`src/rtl/nodf_module_intf_if.sv`:
```
// ap_ctrl_hs handshake bundle between an HLS block (master side) and observers (slave side).
interface nodf_module_intf_if;
    logic ap_start;
    logic ap_ready;
    logic ap_done;
    logic ap_continue;

    modport master (output ap_start, ap_ready, ap_done, ap_continue);
    modport slave  (input  ap_start, ap_ready, ap_done, ap_continue);
endinterface

```
`src/rtl/nodf_module_intf.sv`:
```
// Passive ap_ctrl_hs status monitor: handshake state, transaction counts, latency statistics.
// Optional protocol checking is enabled with the NODF_PROTOCOL_CHECK_EN macro.
//
//  state     | meaning
//  ----------+------------------------------------------------------------
//  IDLE      | no transaction tracked
//  ACTIVE    | ap_start seen, inputs not yet accepted (ap_ready pending)
//  WAIT_DONE | inputs accepted, waiting for ap_done & ap_continue
//  FINISHED  | run ended; statistics frozen until reset
module nodf_module_intf #(
    parameter int CNT_W = 32,
    parameter int LAT_W = 32
) (
    input  logic                 clock,
    input  logic                 reset,
    nodf_module_intf_if.slave    hs,
    input  logic                 finish,
    output logic [1:0]           status,
    output logic [CNT_W-1:0]     start_cnt,
    output logic [CNT_W-1:0]     done_cnt,
    output logic                 lat_valid,
    output logic [LAT_W-1:0]     last_lat,
    output logic [LAT_W-1:0]     min_lat,
    output logic [LAT_W-1:0]     max_lat,
    output logic                 finish_pulse,
    output logic [2:0]           err
);
    typedef enum logic [1:0] {
        IDLE      = 2'd0,
        ACTIVE    = 2'd1,
        WAIT_DONE = 2'd2,
        FINISHED  = 2'd3
    } state_t;

    localparam logic [CNT_W-1:0] CNT_MAX = '1;

    state_t           state;
    logic [CNT_W-1:0] cyc;
    logic [CNT_W-1:0] ts;

    logic             accept;
    logic             retire;
    logic             completing;
    logic [CNT_W-1:0] lat_full;
    logic [LAT_W-1:0] lat_now;

    assign accept   = hs.ap_start & hs.ap_ready;
    assign retire   = hs.ap_done & hs.ap_continue;
    assign lat_full = cyc - ts;

    // A start and done in the same IDLE cycle is a zero-latency transaction, not a spurious done.
    always_comb begin
        completing = 1'b0;
        lat_now    = '0;
        if (retire) begin
            case (state)
                ACTIVE, WAIT_DONE: begin
                    completing = 1'b1;
                    lat_now    = LAT_W'(lat_full);
                end
                IDLE: completing = hs.ap_start;
                default: completing = 1'b0;
            endcase
        end
    end

    assign status = state;

    always_ff @(posedge clock) begin
        if (reset) begin
            state        <= IDLE;
            cyc          <= '0;
            ts           <= '0;
            start_cnt    <= '0;
            done_cnt     <= '0;
            lat_valid    <= 1'b0;
            last_lat     <= '0;
            min_lat      <= '1;
            max_lat      <= '0;
            finish_pulse <= 1'b0;
        end else begin
            cyc          <= (cyc == CNT_MAX) ? cyc : cyc + 1'b1;
            lat_valid    <= 1'b0;
            finish_pulse <= 1'b0;
            if (finish || state == FINISHED) begin
                if (state != FINISHED)
                    finish_pulse <= 1'b1;
                state <= FINISHED;
            end else begin
                if (accept && start_cnt != CNT_MAX)
                    start_cnt <= start_cnt + 1'b1;
                if (completing) begin
                    if (done_cnt != CNT_MAX)
                        done_cnt <= done_cnt + 1'b1;
                    last_lat  <= lat_now;
                    lat_valid <= 1'b1;
                    if (lat_now < min_lat) min_lat <= lat_now;
                    if (lat_now > max_lat) max_lat <= lat_now;
                end
                case (state)
                    IDLE: begin
                        if (hs.ap_start && !retire) begin
                            ts    <= cyc;
                            state <= hs.ap_ready ? WAIT_DONE : ACTIVE;
                        end
                    end
                    ACTIVE, WAIT_DONE: begin
                        if (retire) begin
                            if (hs.ap_start) begin
                                ts    <= cyc;
                                state <= ACTIVE;
                            end else begin
                                state <= IDLE;
                            end
                        end else if (state == ACTIVE && hs.ap_ready && hs.ap_start) begin
                            state <= WAIT_DONE;
                        end
                    end
                    default: state <= FINISHED;
                endcase
            end
        end
    end

`ifdef NODF_PROTOCOL_CHECK_EN
    logic [2:0] err_q;

    always_ff @(posedge clock) begin
        if (reset) begin
            err_q <= '0;
        end else begin
            if (state == ACTIVE && !hs.ap_start && !retire)
                err_q[0] <= 1'b1;
            if (state == IDLE && retire && !hs.ap_start)
                err_q[1] <= 1'b1;
            if (start_cnt == CNT_MAX || done_cnt == CNT_MAX || cyc == CNT_MAX)
                err_q[2] <= 1'b1;
        end
    end

    assign err = err_q;
`else
    assign err = 3'b000;
`endif
endmodule

```
`src/flat_wrapper.sv`:
```
// flat-port wrapper written by rule: the top's interface ports become plain ports
module nodf_module_intf_flat 
#(
    parameter int CNT_W = 32,
    parameter int LAT_W = 32
)
  (clock, reset, finish, status, start_cnt, done_cnt, lat_valid, last_lat, min_lat, max_lat, finish_pulse, err, hs_ap_start, hs_ap_ready, hs_ap_done, hs_ap_continue);
  nodf_module_intf_if hs_i ();
  input  logic clock;
  input  logic reset;
  input  logic finish;
  output logic [1:0] status;
  output logic [CNT_W-1:0] start_cnt;
  output logic [CNT_W-1:0] done_cnt;
  output logic lat_valid;
  output logic [LAT_W-1:0] last_lat;
  output logic [LAT_W-1:0] min_lat;
  output logic [LAT_W-1:0] max_lat;
  output logic finish_pulse;
  output logic [2:0] err;
  input wire logic [$bits(hs_i.ap_start)-1:0] hs_ap_start;
  input wire logic [$bits(hs_i.ap_ready)-1:0] hs_ap_ready;
  input wire logic [$bits(hs_i.ap_done)-1:0] hs_ap_done;
  input wire logic [$bits(hs_i.ap_continue)-1:0] hs_ap_continue;
  assign hs_i.ap_start = hs_ap_start;
  assign hs_i.ap_ready = hs_ap_ready;
  assign hs_i.ap_done = hs_ap_done;
  assign hs_i.ap_continue = hs_ap_continue;
  nodf_module_intf #(.CNT_W(CNT_W), .LAT_W(LAT_W)) u_core (.clock(clock), .reset(reset), .hs(hs_i), .finish(finish), .status(status), .start_cnt(start_cnt), .done_cnt(done_cnt), .lat_valid(lat_valid), .last_lat(last_lat), .min_lat(min_lat), .max_lat(max_lat), .finish_pulse(finish_pulse), .err(err));
endmodule
```
`config.mk`:
```
export PLATFORM = ihp-sg13g2
export DESIGN_NAME = nodf_module_intf_flat
export DESIGN_NICKNAME = d
export VERILOG_FILES = /design/src/rtl/nodf_module_intf_if.sv /design/src/rtl/nodf_module_intf.sv /design/src/flat_wrapper.sv
export SDC_FILE = /design/constraint.sdc
export NUM_CORES = 1
export LEC_CHECK = 0
export BUFFER_PORTS_ARGS = -buffer_cell sg13g2_buf_4
export CAP_MARGIN = 20
export CORE_MARGIN = 20
export CORE_UTILIZATION = 58
export CTS_CLUSTER_SIZE = 7
export DETAILED_ROUTE_END_ITERATION = 7
export PLACE_DENSITY = 0.82
export RECOVER_POWER = 25
export SYNTH_ARGS = -nofsm -noshare
export SYNTH_HDL_FRONTEND = slang
export SYNTH_SLANG_ARGS = --single-unit
```
`constraint.sdc`:
```
create_clock -name clock -period 5.4 [get_ports clock]
set_clock_uncertainty 0.1 [all_clocks]
set_input_delay 0.27 -clock clock [delete_from_list [all_inputs] [get_ports clock]]
set_output_delay 0.27 -clock clock [all_outputs]
set_load 0.02 [all_outputs]
```
==> flow_metrics.tcl, run 1 <==
set metrics [dict create \
    cp.arrival_ps 4690 \
    grt_pass1_wl_mm 91.1 \
    grt_pass1_vias 13500 \
    cts.path.max_buffers 3 \
    post-route-period-util_pct 85.3 \
    insertion_delay_ps 310 \
    rrSetupSlack_ps 800 \
    synth.yosys.warnings 1 \
    io_pins 174 \
    clock_sinks 228 \
    die_height_um 259 \
    numCtsBuffers 42 \
    layout.nets 2250 \
    hp-start "finish" \
    final_util_pct 67.2 \
    dieArea_um2 67000 \
    yosysTopAreaCellShare_pct 40.2 \
    root_buffer "buf_8" \
    vias 13900 \
    synth_cell_types 40 \
    metal4_length_mm 3.64 \
    cp.required_ps 5490 \
    yosysSeqAreaShare_pct 40.2 \
    wl_per_cell_um 26.1 \
    reg2reg_from "u_core.cyc[1]" \
    synthesis.area_um2 27800 \
    max_freq_mhz 217 \
    hp-class "in2reg" \
    crit_fanout 8 \
    row_count 57 \
    drv_fanout 0 \
    drtAntennaViolNets 0 \
    cp-start-kind "flop" \
    whs_path_depth 3 \
    vias_per_cell 6.18 \
    start_util_pct 59.0 \
    core_area_um2 47100 \
    final.setup.tns_ps 0 \
    period_needed_ps 4600 \
    yosysTopAreaCell "dfrbpq_1" \
    drc 0 \
    hold_violations 0 \
    portBuffers 170 \
    cts_tree "built" \
    ir_worst_vdd_mv 3.03 \
    setup_violations 0 \
    holdBufCountCts 0 \
    final_max_slew_viol_count 0 \
    status "completed" \
    tightest_slew_ps 654 \
    r2r_cells 20 \
    slew_headroom_pct 73.9 \
    syn_area_per_cell_um2 14.4 \
    wl_metal3_mm 25.0 \
    post_cts_resize_count 0 \
    grt_overflow 0 \
    p_leak_nw 1140 \
    totalWireLength_mm 58.8 \
    final_cell_mix "228 x dfrbpq_1, 228 x tiehi, 220 x nand2_1" \
    worstHoldEndpoint "u_core.status[0]" \
    hold_ws_ps 46.3 \
    synth.area.top_cells "dfrbpq_1 40%, nand2_1 5.8%, nor2_1 5.4%" \
    drt_iter0_drc 866 \
    grt_usage_pct 11.4 \
    clkTransAtPathRegs_ps 20 \
    dp_hpwl_mm 46.6 \
    cellPowerDensity_nw_per_um2 139 \
    synthToLayoutAreaGrowth_pct 13.8 \
    grt_max_degree 9 \
    drive_gt1_share_pct 6.18 \
    n_tap_cell 0 \
    cts_setup_buffers 0 \
    n_antenna_cell 0 \
    endpoint_kind "flop" \
    wl_metal2_mm 30.1 \
    synth-seq-cells 228 \
    first_pass_iters 4 \
    cap_violations 0 \
    routabilityCongestion 0.566 \
    htree_levels 3 \
    synthCells 1932 \
    critPathKind "reg2reg" \
    antenna_found_initial 0 \
    die_w_um 259 \
    rsz0062_at_grt "no" \
    timing.rr.end "u_core.max_lat[17]" \
]
[flip-flops by register name, indices dropped and copies added, names as in the netlist]
| name | cells |
|---|---|
| u_core.cyc | 32 |
| u_core.max_lat | 32 |
| u_core.lat_valid | 1 |
| u_core.start_cnt | 32 |
| u_core.finish_pulse | 1 |
| u_core.min_lat | 32 |
| u_core.last_lat | 32 |
| u_core.done_cnt | 32 |
| u_core.ts | 32 |
| u_core.status | 2 |
[logic make-up after synthesis]
group | after synthesis | share of synthesized area, %
XOR/XNOR | 149 | 7.79
AND/OR/NAND/NOR | 890 | 28.0
AO/OA/AOI/OAI | 304 | 11.2
other | 2 | 0.0523
multiplexers | 37 | 2.42
flip-flops | 228 | 40.2
buffers and inverters | 322 | 10.3
[power breakdown]
part | switching [mW] | internal (mW)
clock | 0.562 | 1.21
sequential | 0.0291 | 2.31
combinational | 0.188 | 0.110
[cell type report]
type                    instances  area (um2)
clock buffers                  50        2050
fillers                      2341       15500
inverters                      87         475
multi-input cells            1380       13700
flip-flops and latches        228       11200
tie cells                     231        1680
repair buffers                273        2500
[stage by stage]
step / worst slack (ps) / power (mW) / instance area (um2) / cells
6_report: 795 / 4.40 / 31600 / 2249
5_1_grt: 456 / 4.51 / 31600 / 2249
4_1_cts: 842 / 4.41 / 32300 / 2249
3_5_place_dp: 869 / 2.65 / 30300 / 2199
3_3_place_gp: 1120 / 2.64 / 30300 / 2199
2_1_floorplan: 2370 / 2.58 / 29400 / 2161
[critical path, stage by stage, from the launching register on]
cell,delay (ps)
dfrbpq_1,190
buf_1,150
nand2b_1,100
a221oi_1,290
a21oi_2,180
o21ai_1,460
buf_1,230
a21o_1,150
a221oi_1,130
and4_1,140
nor4_1,530
a22oi_1,240
a22oi_1,120
a22oi_1,70
nand3b_1,150
a221oi_1,180
a21o_1,270
buf_1,250
buf_1,250
mux2_1,220
and2_1,80
[Yosys cell counts]
master and n:
nor2b_1 32, nand2b_2 1, buf_4 18, nand2_2 3, tielo 1, nand3b_1 10
inv_2 1, nand2_1 220, nor4_1 19, nand4_1 52, buf_8 24, o21ai_1 95
and3_1 18, a221oi_1 40, a21oi_1 123, xor2_1 55, buf_2 41, nor2_1 205
and2_1 51, nor2_2 2, xnor2_1 94, tiehi 1, or4_1 10, a22oi_1 20
nor3_1 38, a21oi_2 3, or3_1 17, nand2b_1 67, and4_1 11, nor2b_2 2
buf_16 2, dfrbpq_1 228, nand3_1 110, nor3_2 3, a21o_1 23, or2_1 17
inv_1 86, nor4_2 2, buf_1 150, mux2_1 37
[worst max-delay path by stage]
| stage | to | startpoint | depth (start not counted) | slack, ps |
|---|---|---|---|---|
| 3_3_place_gp | u_core.max_lat[19] | u_core.cyc[1] | 20 | 1120 |
| 6_report | u_core.max_lat[17] | u_core.cyc[1] | 20 | 800 |
| 2_1_floorplan | u_core.min_lat[13] | u_core.cyc[0] | 25 | 2370 |
| 5_1_grt | u_core.max_lat[17] | u_core.cyc[1] | 20 | 460 |
| 4_1_cts | u_core.max_lat[17] | u_core.cyc[1] | 20 | 840 |
| 3_5_place_dp | u_core.max_lat[18] | u_core.cyc[1] | 20 | 870 |
[layer usage]
metal	vias up	GRT usage, %	part of all wire, %
Metal4	12	0.770	6.2
Metal3	561	17.3	43
Metal1	6979	-	-
Metal2	6353	28.8	51
Metal5	-	0	0.078
(Power assumes the default switching activity.)
==> run 2, diff against run 1 <==
Settings changed: REMOVE_ABC_BUFFERS set to 1.
==> flow_metrics.tcl, run 2 (same netlist as run 1, synthesis figures left out) <==
set metrics [dict create \
    cap_violations 0 \
    totalWireLength_mm 58.9 \
    numCtsBuffers 42 \
    start_util_pct 59.0 \
    layout.nets 2253 \
    hp-class "in2reg" \
    die_w_um 259 \
    final_util_pct 67.2 \
    cp.arrival_ps 4590 \
    placed_cells 2201 \
    clkPwrFrac_pct 40.1 \
    root_buffer "buf_8" \
    rsz0062_at_grt "no" \
    cts_tree "built" \
    worst_path_max_delay_cell "nor4_1" \
    drtAntennaViolNets 0 \
    final.setup.tns_ps 0 \
    portBuffers 170 \
    use_metal2_pct 28.8 \
    first_pass_iters 4 \
    critPathKind "reg2reg" \
    p_int_mw 3.63 \
    vias_per_cell 6.15 \
    cellPowerDensity_nw_per_um2 139 \
    placed_area_um2 30300 \
    n_tap_cell 0 \
    setup_violations 0 \
    endpoint_kind "flop" \
    insertion_delay_ps 310 \
    worstPathCellList "buf_1 -> nand2b_1 -> a221oi_1 -> buf_1 -> a21oi_2 -> o21ai_1 -> buf_1 -> a21o_1 -> a221oi_1 -> and4_1 -> nor4_1 -> a22oi_1 -> a22oi_1 -> a22oi_1 -> nand3b_1 -> a221oi_1 -> a21o_1 -> buf_1 -> buf_1 -> mux2_1 -> and2_1" \
    use_metal4_pct 0.548 \
    grt_usage_pct 11.4 \
    synthToLayoutAreaGrowth_pct 13.9 \
    row_count 57 \
    vias 13800 \
    wl_per_cell_um 26.1 \
    grt_pass1_vias 13500 \
    grt_overflow 0 \
    antenna_found_initial 0 \
    cp.buffers_inverters 5 \
    final_cell_mix "228 x dfrbpq_1, 228 x tiehi, 220 x nand2_1" \
    n_antenna_cell 0 \
    p_sw_share_pct 17.7 \
    total_power_mw 4.41 \
    dieArea_um2 67000 \
    period_needed_ps 4500 \
    clkTransAtPathRegs_ps 30 \
    crit_family "compound AO/OA/AOI/OAI gates" \
    fin_area_um2 31600 \
    seq_power_share_pct 53.1 \
    worst_slack_ps 897 \
    p_leak_nw 1140 \
    core_area_um2 47100 \
    multiInputGateArea_um2 13700 \
    clock_sinks 228 \
    cp_common_cell "buf_1" \
    cp-start-kind "flop" \
    routabilityCongestion 0.551 \
    num-fill-cells 2354 \
    cts_setup_buffers 0 \
    max_freq_mhz 222 \
    register_area_um2 11200 \
    grt.metal3_usage_pct 17.5 \
    post-route-period-util_pct 83.4 \
    drt_iter0_drc 916 \
    die_height_um 259 \
    hold_violations 0 \
    tightest_slew_ps 719 \
    dp_hpwl_mm 46.6 \
    power.switching_mw 0.782 \
    place_ws_ps 1080 \
    io_pins 174 \
    slowest_delay_ps 580 \
    top_usage_layer "Metal2" \
    post_cts_resize_count 0 \
    grt_pass1_wl_mm 91.3 \
    crit_fanout 8 \
    hold_ws_ps 51.4 \
    slew_headroom_pct 71.3 \
    cts.path.max_buffers 3 \
    drc 0 \
    fin_cells 2252 \
    ir_worst_vdd_mv 6.95 \
    holdBufCountCts 0 \
    grt_max_degree 9 \
    drv_fanout 0 \
    p_comb_share_pct 6.8 \
    final_max_slew_viol_count 0 \
    cp.required_ps 5490 \
    drive_gt1_share_pct 6.17 \
    htree_levels 3 \
    status "completed" \
]
[run 2: changes by cell type in the layout (fill, tap and decap cells not counted)]
cell	change
buf_1	+2
dlygate4sd3_1	+1
[run 2: final timing paths]
check,endpoint,start,cells after the start,slack (ps)
worst max-delay path,u_core.max_lat[18],u_core.cyc[1],21,900
worst min-delay path,u_core.status[0],finish,3,50
worst max register to register,u_core.max_lat[18],u_core.cyc[1],21,900
worst min register to register,u_core.last_lat[22],u_core.last_lat[22],2,190
[run 2: final cells by class]
cell class	instances	area share, %
flip-flops and latches	228	35.3
repair buffers	276	8.01
inverters	87	1.50
tie cells	231	5.30
multi-input cells	1380	43.4
clock buffers	50	6.48
[run 2: worst register-to-register path: stages (launching register included)]
cell	delay [ps]
dfrbpq_1	220
buf_1	150
nand2b_1	90
a221oi_1	210
buf_1	210
a21oi_2	150
o21ai_1	280
buf_1	240
a21o_1	190
a221oi_1	130
and4_1	140
nor4_1	580
a22oi_1	240
a22oi_1	140
a22oi_1	70
nand3b_1	140
a221oi_1	170
a21o_1	210
buf_1	180
buf_1	240
mux2_1	220
and2_1	80
[run 2: power groups by stage]
stage | clock, mW | sequential, mW | combinational [mW]
after floorplan | 0 | 2.36 | 0.163
after global placement | 0 | 2.36 | 0.290
after detailed placement | 0 | 2.36 | 0.296
after CTS | 1.77 | 2.34 | 0.299
after global routing | 1.84 | 2.34 | 0.328
final | 1.77 | 2.34 | 0.300
[run 2: per-layer routing]
metal   routed length (um)  vias to the layer above
Metal4                3260                        6
Metal1                   -                     6988
Metal3               25400                      523
Metal2               30200                     6322
Metal5                  65                        -
